## src/rtl/priority_encoder_83_if.sv

```systemverilog
// Request/grant bundle for the 8-to-3 priority encoder.
// The master side (producer of requests, consumer of codes) drives the
// enable, the active-low request lines and ready. The slave side (the
// encoder) returns the code, the handshake and the status flags.
interface priority_encoder_83_if;
    logic E;
    logic I0n;
    logic I1n;
    logic I2n;
    logic I3n;
    logic I4n;
    logic I5n;
    logic I6n;
    logic I7n;
    logic ready;
    logic A0;
    logic A1;
    logic A2;
    logic valid;
    logic GSn;
    logic EOn;
    logic ovf;

    modport master (
        output E, I0n, I1n, I2n, I3n, I4n, I5n, I6n, I7n, ready,
        input  A0, A1, A2, valid, GSn, EOn, ovf
    );

    modport slave (
        input  E, I0n, I1n, I2n, I3n, I4n, I5n, I6n, I7n, ready,
        output A0, A1, A2, valid, GSn, EOn, ovf
    );
endinterface

```

## src/rtl/priority_encoder_83.sv

```systemverilog
// Edge-triggered 8-to-3 priority encoder with a valid/ready output.
// Falling edges on the active-low request lines latch into a pending set;
// the highest pending channel is issued as a registered 3-bit code and held
// until accepted, after which the next code (if any) follows on the same edge.
module priority_encoder_83 (
    input  logic                  clk,
    input  logic                  rst_n,
    priority_encoder_83_if.slave  bus
);

    logic [7:0] req_lines;
    logic [7:0] prev;
    logic [7:0] pending;
    logic [7:0] edges;
    logic [7:0] set_bits;
    logic [7:0] clr_bits;
    logic [7:0] remaining;
    logic [2:0] code;
    logic       code_valid;
    logic       ovf_pulse;
    logic       primed;
    logic       accept;
    logic       load;

    // Index of the highest set bit; zero when nothing is set.
    function automatic logic [2:0] highest(input logic [7:0] v);
        logic [2:0] idx;
        idx = 3'd0;
        for (int i = 0; i < 8; i++) begin
            if (v[i]) idx = i[2:0];
        end
        return idx;
    endfunction

    assign req_lines = {bus.I7n, bus.I6n, bus.I5n, bus.I4n,
                        bus.I3n, bus.I2n, bus.I1n, bus.I0n};

    // A request is a high-to-low transition between two real samples. The
    // primed flag keeps the reset value of prev from turning a line that was
    // already low at reset release into a request.
    assign edges     = primed ? (prev & ~req_lines) : 8'h00;
    assign set_bits  = bus.E ? edges : 8'h00;
    assign accept    = code_valid && bus.ready;
    assign clr_bits  = accept ? (8'b1 << code) : 8'h00;
    // Pending channels still waiting after this edge's accept; same-edge new
    // requests are deliberately excluded so a fresh request waits one cycle.
    assign remaining = pending & ~clr_bits;
    assign load      = (!code_valid || accept) && bus.E && (remaining != 8'h00);

    // Request capture, pending bookkeeping and code issue.
    always_ff @(posedge clk or negedge rst_n) begin
        if (!rst_n) begin
            prev       <= 8'hFF;
            primed     <= 1'b0;
            pending    <= 8'h00;
            code       <= 3'd0;
            code_valid <= 1'b0;
            ovf_pulse  <= 1'b0;
        end else begin
            prev      <= req_lines;
            primed    <= 1'b1;
            // Set wins over a same-edge clear on the same channel.
            pending   <= remaining | set_bits;
            // A new request on a channel that stays pending merges and flags ovf.
            ovf_pulse <= |(set_bits & remaining);
            if (load) begin
                code       <= highest(remaining);
                code_valid <= 1'b1;
            end else if (accept) begin
                code_valid <= 1'b0;
            end
        end
    end

    assign bus.A0    = code[0];
    assign bus.A1    = code[1];
    assign bus.A2    = code[2];
    assign bus.valid = code_valid;
    assign bus.GSn   = ~code_valid;
    assign bus.EOn   = ~(bus.E && (pending == 8'h00) && !code_valid);
    assign bus.ovf   = ovf_pulse;

endmodule

```

## src/flat_wrapper.sv

```systemverilog
// flat-port wrapper written by rule: the top's interface ports become plain ports
module priority_encoder_83_flat 
  (clk, rst_n, bus_E, bus_I0n, bus_I1n, bus_I2n, bus_I3n, bus_I4n, bus_I5n, bus_I6n, bus_I7n, bus_ready, bus_A0, bus_A1, bus_A2, bus_valid, bus_GSn, bus_EOn, bus_ovf);
  priority_encoder_83_if bus_i ();
  input  logic clk;
  input  logic rst_n;
  input wire logic [$bits(bus_i.E)-1:0] bus_E;
  input wire logic [$bits(bus_i.I0n)-1:0] bus_I0n;
  input wire logic [$bits(bus_i.I1n)-1:0] bus_I1n;
  input wire logic [$bits(bus_i.I2n)-1:0] bus_I2n;
  input wire logic [$bits(bus_i.I3n)-1:0] bus_I3n;
  input wire logic [$bits(bus_i.I4n)-1:0] bus_I4n;
  input wire logic [$bits(bus_i.I5n)-1:0] bus_I5n;
  input wire logic [$bits(bus_i.I6n)-1:0] bus_I6n;
  input wire logic [$bits(bus_i.I7n)-1:0] bus_I7n;
  input wire logic [$bits(bus_i.ready)-1:0] bus_ready;
  output wire logic [$bits(bus_i.A0)-1:0] bus_A0;
  output wire logic [$bits(bus_i.A1)-1:0] bus_A1;
  output wire logic [$bits(bus_i.A2)-1:0] bus_A2;
  output wire logic [$bits(bus_i.valid)-1:0] bus_valid;
  output wire logic [$bits(bus_i.GSn)-1:0] bus_GSn;
  output wire logic [$bits(bus_i.EOn)-1:0] bus_EOn;
  output wire logic [$bits(bus_i.ovf)-1:0] bus_ovf;
  assign bus_i.E = bus_E;
  assign bus_i.I0n = bus_I0n;
  assign bus_i.I1n = bus_I1n;
  assign bus_i.I2n = bus_I2n;
  assign bus_i.I3n = bus_I3n;
  assign bus_i.I4n = bus_I4n;
  assign bus_i.I5n = bus_I5n;
  assign bus_i.I6n = bus_I6n;
  assign bus_i.I7n = bus_I7n;
  assign bus_i.ready = bus_ready;
  assign bus_A0 = bus_i.A0;
  assign bus_A1 = bus_i.A1;
  assign bus_A2 = bus_i.A2;
  assign bus_valid = bus_i.valid;
  assign bus_GSn = bus_i.GSn;
  assign bus_EOn = bus_i.EOn;
  assign bus_ovf = bus_i.ovf;
  priority_encoder_83 u_core (.clk(clk), .rst_n(rst_n), .bus(bus_i));
endmodule
```

## config.mk

```make
export PLATFORM = asap7
export DESIGN_NAME = priority_encoder_83_flat
export DESIGN_NICKNAME = d
export VERILOG_FILES = /design/src/rtl/priority_encoder_83_if.sv /design/src/rtl/priority_encoder_83.sv /design/src/flat_wrapper.sv
export SDC_FILE = /design/constraint.sdc
export NUM_CORES = 1
export LEC_CHECK = 0
export BUFFER_PORTS_ARGS = -buffer_cell BUFx2_ASAP7_75t_R
export CORE_MARGIN = 1
export CORE_UTILIZATION = 40
export CORNER = BC
export DETAILED_ROUTE_END_ITERATION = 10
export PLACE_DENSITY = 0.69
export SLEW_MARGIN = 15
export SYNTH_ARGS = -nofsm -noshare
export SYNTH_HDL_FRONTEND = slang
export SYNTH_SLANG_ARGS = --single-unit
```

## constraint.sdc

```tcl
# times in ps, capacitances in fF
create_clock -name clk -period 215 [get_ports clk]
set_input_delay 64.5 -clock clk [delete_from_list [all_inputs] [get_ports clk]]
set_output_delay 64.5 -clock clk [all_outputs]
set_load 1 [all_outputs]
```

=== After elaboration in Yosys (flattened, before gate mapping) ===
Cells that the tools add are included.
Widths: inputs -> output; s select.

* Memories: 0
* Word-level logic and storage cells: 38
* Memory bits (writable): 0
* Output and inout port bits: 7
* Latch bits: 0
* Register bits: 22
* Memory bits (read-only): 0
* Bits of input ports: 12

* Bitwise gates (word level): 8
* Order comparisons: 0
* Div/mod/pow operators: 0
* Reduce and logical (&&, ||, !) cells: 11
* Eq/ne operators: 0
* Mux-type cells: 12
* Add/sub/neg operators: 0
* Shifts and indexed selects: 1
* Multiply operators: 0

{| class="wikitable"
|+ Operators with widths
! kind !! count
|-
| $and 8x8->8 || 3
|-
| $mux 8 || 3
|-
| $not 8->8 || 2
|-
| $mux 3 || 4
|-
| $logic_not 8->1 || 1
|-
| $or 8x8->8 || 1
|-
| $reduce_bool 8->1 || 1
|-
| $reduce_or 8->1 || 1
|-
| $shl 1x3->8 const A || 1
|-
| $logic_and 1x1->1 || 5
|-
| $mux 2 || 2
|-
| $mux 1 || 3
|-
| $not 1->1 || 2
|-
| $reduce_bool 2->1 || 1
|-
| $logic_not 1->1 || 1
|-
| $logic_or 1x1->1 || 1
|}

=== Logic depth before layout (Yosys ltp) ===
Gate-level depths: netlist (run 1).

* Depth in word-level cells: 11
* Mapped depth: 6
* Mapped depth without buffers: 6

=== Worst setup path before layout (run 1) ===
OpenSTA, ideal clock, no wires.

* Path type: input port to flip-flop
* Start point: input bus_ready
* End point: register u_core.code[1]
* Path slack: -14.5 ps
* Setup time: 14.7 ps
* Cell stages on the path: 6
* Path buffers: 0
* Data required time: 200.3 ps
* Arrival time: 214.8 ps
* Path through: INVx1 -> OR5x1 -> AO22x2 -> OR5x2 -> NAND2x2 -> OA31x2

* Longest elaborated chain between the ends: 10
* Elaborated cells on any way between the ends: 14
* Classes of those cells: mux: 7; bitwise: 2; reduce/logical: 5

{| class="wikitable"
|+ RTL lines
! item !! RTL line !! text
|-
| start, declared || flat_wrapper.sv:16 || <nowiki>input wire logic [$bits(bus_i.ready)-1:0] bus_ready;</nowiki>
|-
| $logic_and 1x1->1 (*) || priority_encoder_83.sv:43 || <nowiki>assign accept = code_valid && bus.ready;</nowiki>
|-
| $mux 8 || priority_encoder_83.sv:44 || <nowiki>assign clr_bits = accept ? (8'b1 << code) : 8'h00;</nowiki>
|-
| $not 8->8 || priority_encoder_83.sv:47 || <nowiki>assign remaining = pending & ~clr_bits;</nowiki>
|-
| $and 8x8->8 || priority_encoder_83.sv:47 ||
|-
| $mux 2 (2 in series) || priority_encoder_83.sv:30 || <nowiki>if (v[i]) idx = i[2:0];</nowiki>
|-
| $mux 3 (4 in series) || priority_encoder_83.sv:30 ||
|-
| end signal, assigned || priority_encoder_83.sv:67 || <nowiki>code <= highest(remaining);</nowiki>
|-
| end, declared || priority_encoder_83.sv:18 || <nowiki>logic [2:0] code;</nowiki>
|}

Every way passes the cells marked *; elsewhere a longest branch is shown, timed or not.
A chain may end at the register's enable or synchronous reset.

=== Final worst setup path (run 1) ===
* Start point: register u_core.code_valid (netlist: u_core.bus.valid)
* End point: output bus_EOn

* Longest elaborated chain between the ends: 3

{| class="wikitable"
|+ RTL lines
! item !! RTL line !! text
|-
| start, declared || priority_encoder_83.sv:19 || <nowiki>logic code_valid;</nowiki>
|-
| start signal, assigned || priority_encoder_83.sv:57 || <nowiki>code_valid <= 1'b0;</nowiki>
|-
| start signal, assigned || priority_encoder_83.sv:68 || <nowiki>code_valid <= 1'b1;</nowiki>
|-
| start signal, assigned || priority_encoder_83.sv:70 || <nowiki>code_valid <= 1'b0;</nowiki>
|-
| $logic_not 1->1 || priority_encoder_83.sv:80 || <nowiki>assign bus.EOn = ~(bus.E && (pending == 8'h00) && !code_valid);</nowiki>
|-
| $logic_and 1x1->1 || priority_encoder_83.sv:80 ||
|-
| $not 1->1 || priority_encoder_83.sv:80 ||
|-
| end, declared || flat_wrapper.sv:22 || <nowiki>output wire logic [$bits(bus_i.EOn)-1:0] bus_EOn;</nowiki>
|}

Every way passes these cells.

==> results of run 1 <==
-- repair_timing --
item | in CTS | in global routing
pin swaps | 7 | 8
resized for setup | 1 | 0
endpoints found under the hold margin | 0 | 0
endpoints found under the setup margin | 4 | 4
hold buffers | 0 | 0
setup buffers | 8 | 1
-- registers in the layout, indices dropped and copies added (netlist names) --
signal            flops
u_core.pending        8
u_core.prev           8
u_core.code           3
u_core.bus.ovf        1
u_core.bus.valid      1
u_core.primed         1
-- final timing paths --
check	from	to	slack, ps	depth (start not counted)
worst min register to register	u_core.prev[1]	u_core.pending[1]	46	2
worst max register to register	u_core.code[0]	u_core.code[1]	0.7	6
worst max-delay path	u_core.bus.valid	bus_EOn	-1	4
max in group asynchronous	rst_n	u_core.prev[5]	140	1
worst min-delay path	bus_I7n	u_core.prev[7]	25	1
min in group asynchronous	rst_n	u_core.pending[7]	36	1
-- power breakdown --
part,switching [mW],total (mW),internal [mW]
Sequential,0.0288,0.226,0.197
Combinational,0.151,0.329,0.178
Clock,0.0496,0.0714,0.0218
-- critical path, delay by kind of cell (launching register included) --
family / cells / cell delay, ps
simple gates: 2 / 49
flops: 1 / 49
buf+inv: 2 / 18
-- routing by layer --
layer | share of wire | routed length [um] | vias up | global-route usage
M1 | - | - | 475 | -
M2 | 0.33 | 108 | 662 | 0.1226
M3 | 0.53 | 173 | 75 | 0.1455
M4 | 0.11 | 35 | 11 | 0.02498
M5 | 0.022 | 7 | 0 | 0.01661
M6 | 0 | 0 | 0 | 0
M7 | 0 | 0 | - | 0
-- stage by stage --
stage | setup WS (ps) | setup TNS [ps] | util | cells
after floorplan | -8.378 | -9.475 | - | 123
after global placement | -15.81 | -40.59 | 0.5577 | 199
after detailed placement | -18.13 | -48.86 | 0.5577 | 199
after CTS | -1.531 | -2.001 | 0.5866 | 211
after global routing | -6.785 | -9.341 | 0.5889 | 212
final | -1.455 | -1.455 | 0.5889 | 212
-- layout by cell type (no fill, tap or decap), types with 2 or more instances in the layout --
master,instances
AO21x1,4
OR3x1,4
OA33x2,3
AND2x2,3
BUFx2,20
DFFASRHQNx1,22
INVx1,12
BUFx3,23
AND4x1,6
INVx2,2
TIEHIx1,23
NOR2x1,4
OR2x2,5
AND3x1,4
NAND2x1,8
AOI21x1,3
OA211x2,2
AO32x1,2
OR5x1,2
AO22x2,2
AOI22x1,2
INVx3,2
-- cell families (layout without fill, tap and decap cells) --
family | Yosys count | in the layout | share of synthesized area
other | 1 | 23 | 0.002773
AO/OA/AOI/OAI | 23 | 23 | 0.1839
flip-flops | 22 | 22 | 0.5287
AND/OR/NAND/NOR | 40 | 40 | 0.2403
buffers and inverters | 15 | 60 | 0.04436
-- cell type report --
cell class	count	area [um2]
clock inverters	1	0.07290
multi-input cells	63	6.692
tie cells	23	1.006
well taps	44	1.283
fillers	206	15.16
repair buffers	41	3.397
inverters	15	0.7144
flip-flops and latches	22	8.340
clock buffers	3	0.2187
==> impl_metrics.ini, run 1 <==
[clock_tree]
clk_pin_slew_worst_paths_ps = 29
htreeDepth = 1
clock_path_buffers = 2
cts_tree = built
cts-root-buf = BUFx2
clock_latency_ps = 36
cts_buffers = 3
clock-sinks = 22

[critical_path]
slowest_stage = DFFASRHQNx1
slowest_delay_ps = 49
worstPathMaxFanout = 2
cpMostUsedCell = AND4x1
required_ps = 151
startpoint_type = flip-flop
crit_chain = AND4x1 -> AND4x1 -> INVx1 -> BUFx3
critPathKind = flip-flop to output port
end_kind = output port
arrival_ps = 152

[grt]
grt_pass1_vias = 1249
grtUsageTotal = 0.06419
grt_max_degree = 23
grt_pass1_wl_um = 552
gr-total-overflow = 0

[timing]
rsz0062_at_grt = yes
setup_violations = 1
fmax_mhz = 4620
maxSlewHeadroom = 0.7554
fin_crit_ps = 216.5
worst_slack_ps = -1.455
worst_slew_pin_slew_ps = 78.26
fin_crit_sh = 1.007
hold_viol_final = 0
finClkSkew_ps = 3.116
finalMaxSlewViolations = 0
finalHoldWorstSlack_ps = 25.32

[power]
vdd_ir_drop_max_uv = 6976
powerDensity_nw_per_um2 = 28800
leakage_nw = 11.12
power_mw = 0.6257

[die]
core_region_area_um2 = 36.89
die_area_um2 = 68.56
fp.dieW_um = 8.280
ioPinCount = 19
die_y_um = 8.280
num_rows = 22
start_util = 0.4277

[outcome]
violations = negative setup slack
status = finished with violations

[synth]
yosysTopAreaCell = DFFASRHQNx1
synthTopCellsByCount = DFFASRHQNx1, INVx1, NAND2x1
synth_most_common_cell = DFFASRHQNx1
syn_inst = 101
avgSynthCellArea_um2 = 0.1562
ys_types = 29
synth_ff_type = DFFASRHQNx1
yosysWarnings = 1
synth_seq_cells = 22
yosysSeqAreaShare = 0.5287
netlist_area_um2 = 15.78
synth_top_area_frac = 0.5287
ys_top_cells_by_area = DFFASRHQNx1, NAND2x1, AND4x1
async_reset_ff_frac = 1.000

[detailed_routing]
drc = 0
dr.first_iter.drc_count = 12
drt-vias-per-instance = 5.769
vias = 1223
dr.pass1.iters = 2
wl_per_cell_um = 1.533
ant_nets = 0
drt-total-wl_um = 325

[place]
io_buffers = 18
place_congestion = 0.5068
place_area_um2 = 20.57
dp_hpwl_um = 250.3

[layout]
fin_area_um2 = 21.72
nets = 181
drive_gt1_frac = 0.4048
n_antenna_cell = 0
area_delta_synth_final_pct = 37.70

[min_path]
hold_class = primary input to flip-flop

[flow_run]
drv_cap = 0
Note: power is estimated with default switching activity, not from simulation.
==> run 2: changes to the inputs <==
--- a/config.mk
+++ b/config.mk
@@ -10,7 +10,7 @@
 export CORE_UTILIZATION = 40
 export CORNER = BC
 export DETAILED_ROUTE_END_ITERATION = 10
-export PLACE_DENSITY = 0.69
+export PLACE_DENSITY = 0.67
 export SLEW_MARGIN = 15
 export SYNTH_ARGS = -nofsm -noshare
 export SYNTH_HDL_FRONTEND = slang
==> constraint.sdc (replaced) <==
# times in ps, capacitances in fF
create_clock -name clk -period 250 [get_ports clk]
set_input_delay 75 -clock clk [delete_from_list [all_inputs] [get_ports clk]]
set_output_delay 75 -clock clk [all_outputs]
set_load 1 [all_outputs]
==> run 2 against run 1 <==
Effect of this change:
- core utilization is 4.0 points lower
- hold slack gained 10 ps
- the run now ends clean
- clock power down 15%
- critical endpoint unchanged
==> impl_metrics.ini, run 2 (synthesized netlist as in run 1, its figures left out) <==
[layout]
drive_gt1_frac = 0.3355
top_regs = u_core.pending (8), u_core.prev (8), u_core.code (3)
fill_cells = 207
n_antenna_cell = 0
mostFrequentLayoutCells = TIEHIx1, DFFASRHQNx1, BUFx2
final_common_cell = TIEHIx1
nets = 165
area_delta_synth_final_pct = 28.28
fin_util = 0.5486

[timing]
fin_crit_sh = 0.9797
worst_slew_pin_slew_ps = 80.08
finalMaxSlewViolations = 0
fmax_mhz = 4083
worst_slack_ps = 5.073
rsz0062_at_grt = no
finClkSkew_ps = 3.370
hold_viol_final = 0
maxSlewHeadroom = 0.7498
fin_crit_ps = 244.9
setup_violations = 0
finalHoldWorstSlack_ps = 35.59

[clock_tree]
clock_path_buffers = 2
cts_tree = built
clock_latency_ps = 36
cts_resized = 0
clk_pin_slew_worst_paths_ps = 29
clock-sinks = 22
cts-root-buf = BUFx2
htreeDepth = 1
holdBufCountCts = 0
cts_buffers = 3
post-cts-setup-buffers = 0

[die]
die_y_um = 8.280
num_rows = 22
die_area_um2 = 68.56
core_region_area_um2 = 36.89
fp.dieW_um = 8.280
ioPinCount = 19
start_util = 0.4277

[critical_path]
worstPathMaxFanout = 8
required_ps = 175
critPathLaunch = u_core.bus.valid
endpoint = bus_EOn
rrSetupSlack_ps = 23
arrival_ps = 170
reg2reg_depth = 6
startpoint_type = flip-flop
reg2reg_to = u_core.code[1]
reg2reg_from = u_core.code[0]
critPathKind = flip-flop to output port
end_kind = output port

[detailed_routing]
ant_nets = 0
dr.first_iter.drc_count = 27
highest_layer = M5
dr.pass1.iters = 2
drt-total-wl_um = 306
m4_length_um = 26
route.m3.wl_um = 154
drc = 0
wl_m2_um = 115
wl_per_cell_um = 1.561
vias = 1186
drt-vias-per-instance = 6.051

[outcome]
status = finished clean

[place]
dp_hpwl_um = 241.3
place_ws_ps = -1.950
place_congestion = 0.4933
io_buffers = 18

[grt]
gr-total-overflow = 0
grt_max_degree = 23
grtUsageTotal = 0.05862
grt_pass1_vias = 1141
grt_pass1_wl_um = 495

[flow_run]
drv_cap = 0

[power]
powerDensity_nw_per_um2 = 23650
vdd_ir_drop_max_uv = 5366
leakage_nw = 9.571

[min_path]
hold_class = primary input to flip-flop
==> run 2: changes by cell type in the layout (fill, tap and decap cells not counted) <==
cell	change
BUFx2	+1
BUFx3	-16
BUFx6f	-1
INVx1	+1
INVx2	-1
==> run 2: layout make-up <==
type,count,area [um2],share of cell area
flip-flops and latches,22,8.340,0.4121
multi-input cells,63,6.692,0.3307
repair buffers,25,1.925,0.09510
well taps,44,1.283,0.06340
tie cells,23,1.006,0.04971
inverters,15,0.6998,0.03458
clock buffers,3,0.2187,0.01081
clock inverters,1,0.07290,0.003602
==> run 2: per-layer routing <==
metal	up-vias	track usage
M5	0	0.02109
M4	11	0.02133
M2	669	0.1212
M1	443	-
M6	0	0
M3	63	0.1219
M7	-	0
==> run 2: report_power, final <==
part           internal, mW  total, mW  switching [mW]
Combinational         0.108      0.219           0.111
Sequential            0.169      0.199          0.0300
Clock                0.0187     0.0605          0.0418
==> run 2: worst min path at each step <==
stage | from | endpoint | slack (ps) | depth (start not counted)
finish | bus_I3n | u_core.prev[3] | 36 | 1
global route | bus_I3n | u_core.prev[3] | 33 | 1
CTS | bus_I3n | u_core.prev[3] | 35 | 1
detailed placement | u_core.prev[1] | u_core.pending[1] | 45 | 2
global placement | u_core.prev[1] | u_core.pending[1] | 45 | 2
floorplan | u_core.prev[1] | u_core.pending[1] | 44 | 2
==> run 2: critical path: stages (launching register included) <==
cell and delay (ps):
DFFASRHQNx1 64, AND4x1 28, AND4x1 23, INVx1 6, BUFx2 13
==> run 2: through the flow <==
stage / TNS (ps) / cell area [um2] / power [mW] / instances
3_5_place_dp: -1.950 / 19.95 / 0.4218 / 192
4_1_cts: 0 / 20.24 / 0.4813 / 196
2_1_floorplan: 0 / 16.74 / 0.3632 / 123
3_3_place_gp: 0 / 19.95 / 0.4196 / 192
6_report: 0 / 20.24 / 0.4786 / 196
5_1_grt: 0 / 20.24 / 0.4965 / 196
==> run 3: changes to the inputs <==
--- a/config.mk
+++ b/config.mk
@@ -10,7 +10,7 @@
 export CORE_UTILIZATION = 40
 export CORNER = BC
 export DETAILED_ROUTE_END_ITERATION = 10
-export PLACE_DENSITY = 0.67
+export PLACE_DENSITY = 0.69
 export SLEW_MARGIN = 15
 export SYNTH_ARGS = -nofsm -noshare
 export SYNTH_HDL_FRONTEND = slang
==> constraint.sdc (replaced) <==
# times in ps, capacitances in fF
create_clock -name clk -period 200 [get_ports clk]
set_input_delay 60 -clock clk [delete_from_list [all_inputs] [get_ports clk]]
set_output_delay 60 -clock clk [all_outputs]
set_load 1 [all_outputs]
==> run 3 against run 2 <==
Effect of this change:
- the flow now finishes with violations (negative setup slack)
- register-to-register slack worse by 46 ps
- sequential power increased by 25%
- wire length rose by 6.2%
- core utilization grew 3.5 points
- cell count is 5.6% higher
- sequential share of layout area shrank 2.5 points
- via count grew 0.93%
- clock power is 26% higher
- clock-buffer cell count is the same
- clock skew is 0.23 ps lower
- critical path depth is 1 higher
- critical endpoint unchanged
- largest power group unchanged
- highest routed layer unchanged
==> impl_metrics.ini, run 3 (synthesized netlist as in run 1, its figures left out) <==
[timing]
maxSlewHeadroom = 0.7530
fmax_mhz = 4444
finClkSkew_ps = 3.142
finalMaxSlewViolations = 0
hold_viol_final = 0
finalHoldWorstSlack_ps = 20.80
worst_slack_ps = -25.00
rsz0062_at_grt = yes
fin_crit_sh = 1.125
fin_crit_ps = 225.0
setup_violations = 5
worst_slew_pin_slew_ps = 79.05

[critical_path]
slowest_stage = DFFASRHQNx1
startpoint_type = flip-flop
end_kind = output port
arrival_ps = 165
crit_family = flip-flops
worstPathMaxFanout = 2
critPathLaunch = u_core.bus.valid
worst-path-buf-inv = 3
reg2reg_depth = 6
reg2reg_to = u_core.code[1]
required_ps = 140
critPathKind = flip-flop to output port
crit_chain = BUFx3 -> AND4x1 -> AND4x1 -> INVx1 -> BUFx3
reg2reg_from = u_core.code[0]
rrSetupSlack_ps = -23
slowest_delay_ps = 49

[power]
power_mw = 0.6611
leakage_nw = 10.97
powerDensity_nw_per_um2 = 30700
vdd_ir_drop_max_uv = 6585

[detailed_routing]
drt-total-wl_um = 325
wl_per_cell_um = 1.570
ant_nets = 0
drt-vias-per-instance = 5.783
drc = 0
dr.pass1.iters = 3
dr.first_iter.drc_count = 21
vias = 1197

[clock_tree]
clock-sinks = 22
cts-root-buf = BUFx2
cts_tree = built
clock_latency_ps = 35
clk_pin_slew_worst_paths_ps = 29
clock_path_buffers = 2
htreeDepth = 1
holdBufCountCts = 0
cts_buffers = 3

[min_path]
min_to = u_core.prev[2]
min_delay_path_depth = 1
worstHoldStart = bus_I2n
hold_class = primary input to flip-flop

[flow_run]
drv_cap = 0

[layout]
top_regs = u_core.pending (8), u_core.prev (8), u_core.code (3)
fin_util = 0.5838
n_antenna_cell = 0
fin_area_um2 = 21.53
final_common_cell = TIEHIx1
nets = 176
mostFrequentLayoutCells = TIEHIx1, DFFASRHQNx1, BUFx2
area_delta_synth_final_pct = 36.50
fill_cells = 213
drive_gt1_frac = 0.3926

[place]
io_buffers = 18
dp_hpwl_um = 265.9
place_area_um2 = 20.82
place_congestion = 0.5120

[grt]
grt_max_degree = 23
grt_pass1_wl_um = 532
gr-total-overflow = 0
grt_pass1_vias = 1202
grtUsageTotal = 0.06123

[die]
die_area_um2 = 68.56
start_util = 0.4277
core_region_area_um2 = 36.89
die_y_um = 8.280
fp.dieW_um = 8.280
num_rows = 22
ioPinCount = 19

[outcome]
violations = negative setup slack
status = finished with violations
run 3: changes by cell type in the layout (fill, tap and decap cells not counted):
cell and delta:
NAND2x2 +2, BUFx3 +10, INVx2 -1, BUFx2 -2, NAND2x1 -2, BUFx6f +3
INVx3 +1
run 3: report_power, final:
part	internal [mW]	leakage, nW	switching, mW
Combinational	0.181	8.12	0.155
Sequential	0.212	2.67	0.0371
Clock	0.0234	0.179	0.0531
Total	0.416	11.0	0.245
run 3: what timing repair did:
| action | 4_1_cts | 5_1_grt |
|---|---|---|
| gates cloned | 0 | 0 |
| endpoints found under the setup margin | 5 | 8 |
| setup buffers | 1 | 0 |
| endpoints found under the hold margin | 0 | 0 |
| pin swaps | 9 | 4 |
| gates resized for setup | 2 | 6 |
run 3: layout make-up:
type	instances	area, um2	area share
Clock buffer	3	0.2187	0.01016
Timing Repair Buffer	36	3.091	0.1435
Tap cell	44	1.283	0.05958
Sequential cell	22	8.340	0.3873
Multi-Input combinational cell	63	6.809	0.3162
Inverter	15	0.7144	0.03318
Clock inverter	1	0.07290	0.003385
Tie cell	23	1.006	0.04672
run 3: layer usage:
| layer | vias up | routed length, um | global-route usage |
|---|---|---|---|
| M6 | 0 | 0 | 0 |
| M7 | - | 0 | 0 |
| M4 | 10 | 25 | 0.01950 |
| M5 | 0 | 7 | 0.01725 |
| M2 | 664 | 115 | 0.1203 |
| M3 | 58 | 176 | 0.1384 |
| M1 | 465 | - | - |
run 3: how the worst max path moves through the flow:
stage               slack, ps        endpoint  cells after the start
floorplan                 -23  u_core.code[1]                      6
global placement          -30  u_core.code[1]                      7
detailed placement        -34  u_core.code[1]                      7
CTS                       -26         bus_EOn                      5
global route              -31         bus_EOn                      5
finish                    -25         bus_EOn                      5
run 3: worst register-to-register path, delay by kind of cell (launching register included):
family                 cells  stage delay (ps)
AO/OA/AOI/OAI              2               42
buffers and inverters      1               12
flip-flops                 1               61
AND/OR/NAND/NOR            3               99
run 3: metrics by stage:
stage | setup WS, ps | instances | TNS, ps
2_1_floorplan | -23.38 | 123 | -56.28
3_3_place_gp | -29.74 | 202 | -105.9
3_5_place_dp | -33.92 | 202 | -123.9
4_1_cts | -26.12 | 207 | -70.84
5_1_grt | -31.21 | 207 | -108.0
6_report | -25.00 | 207 | -84.63
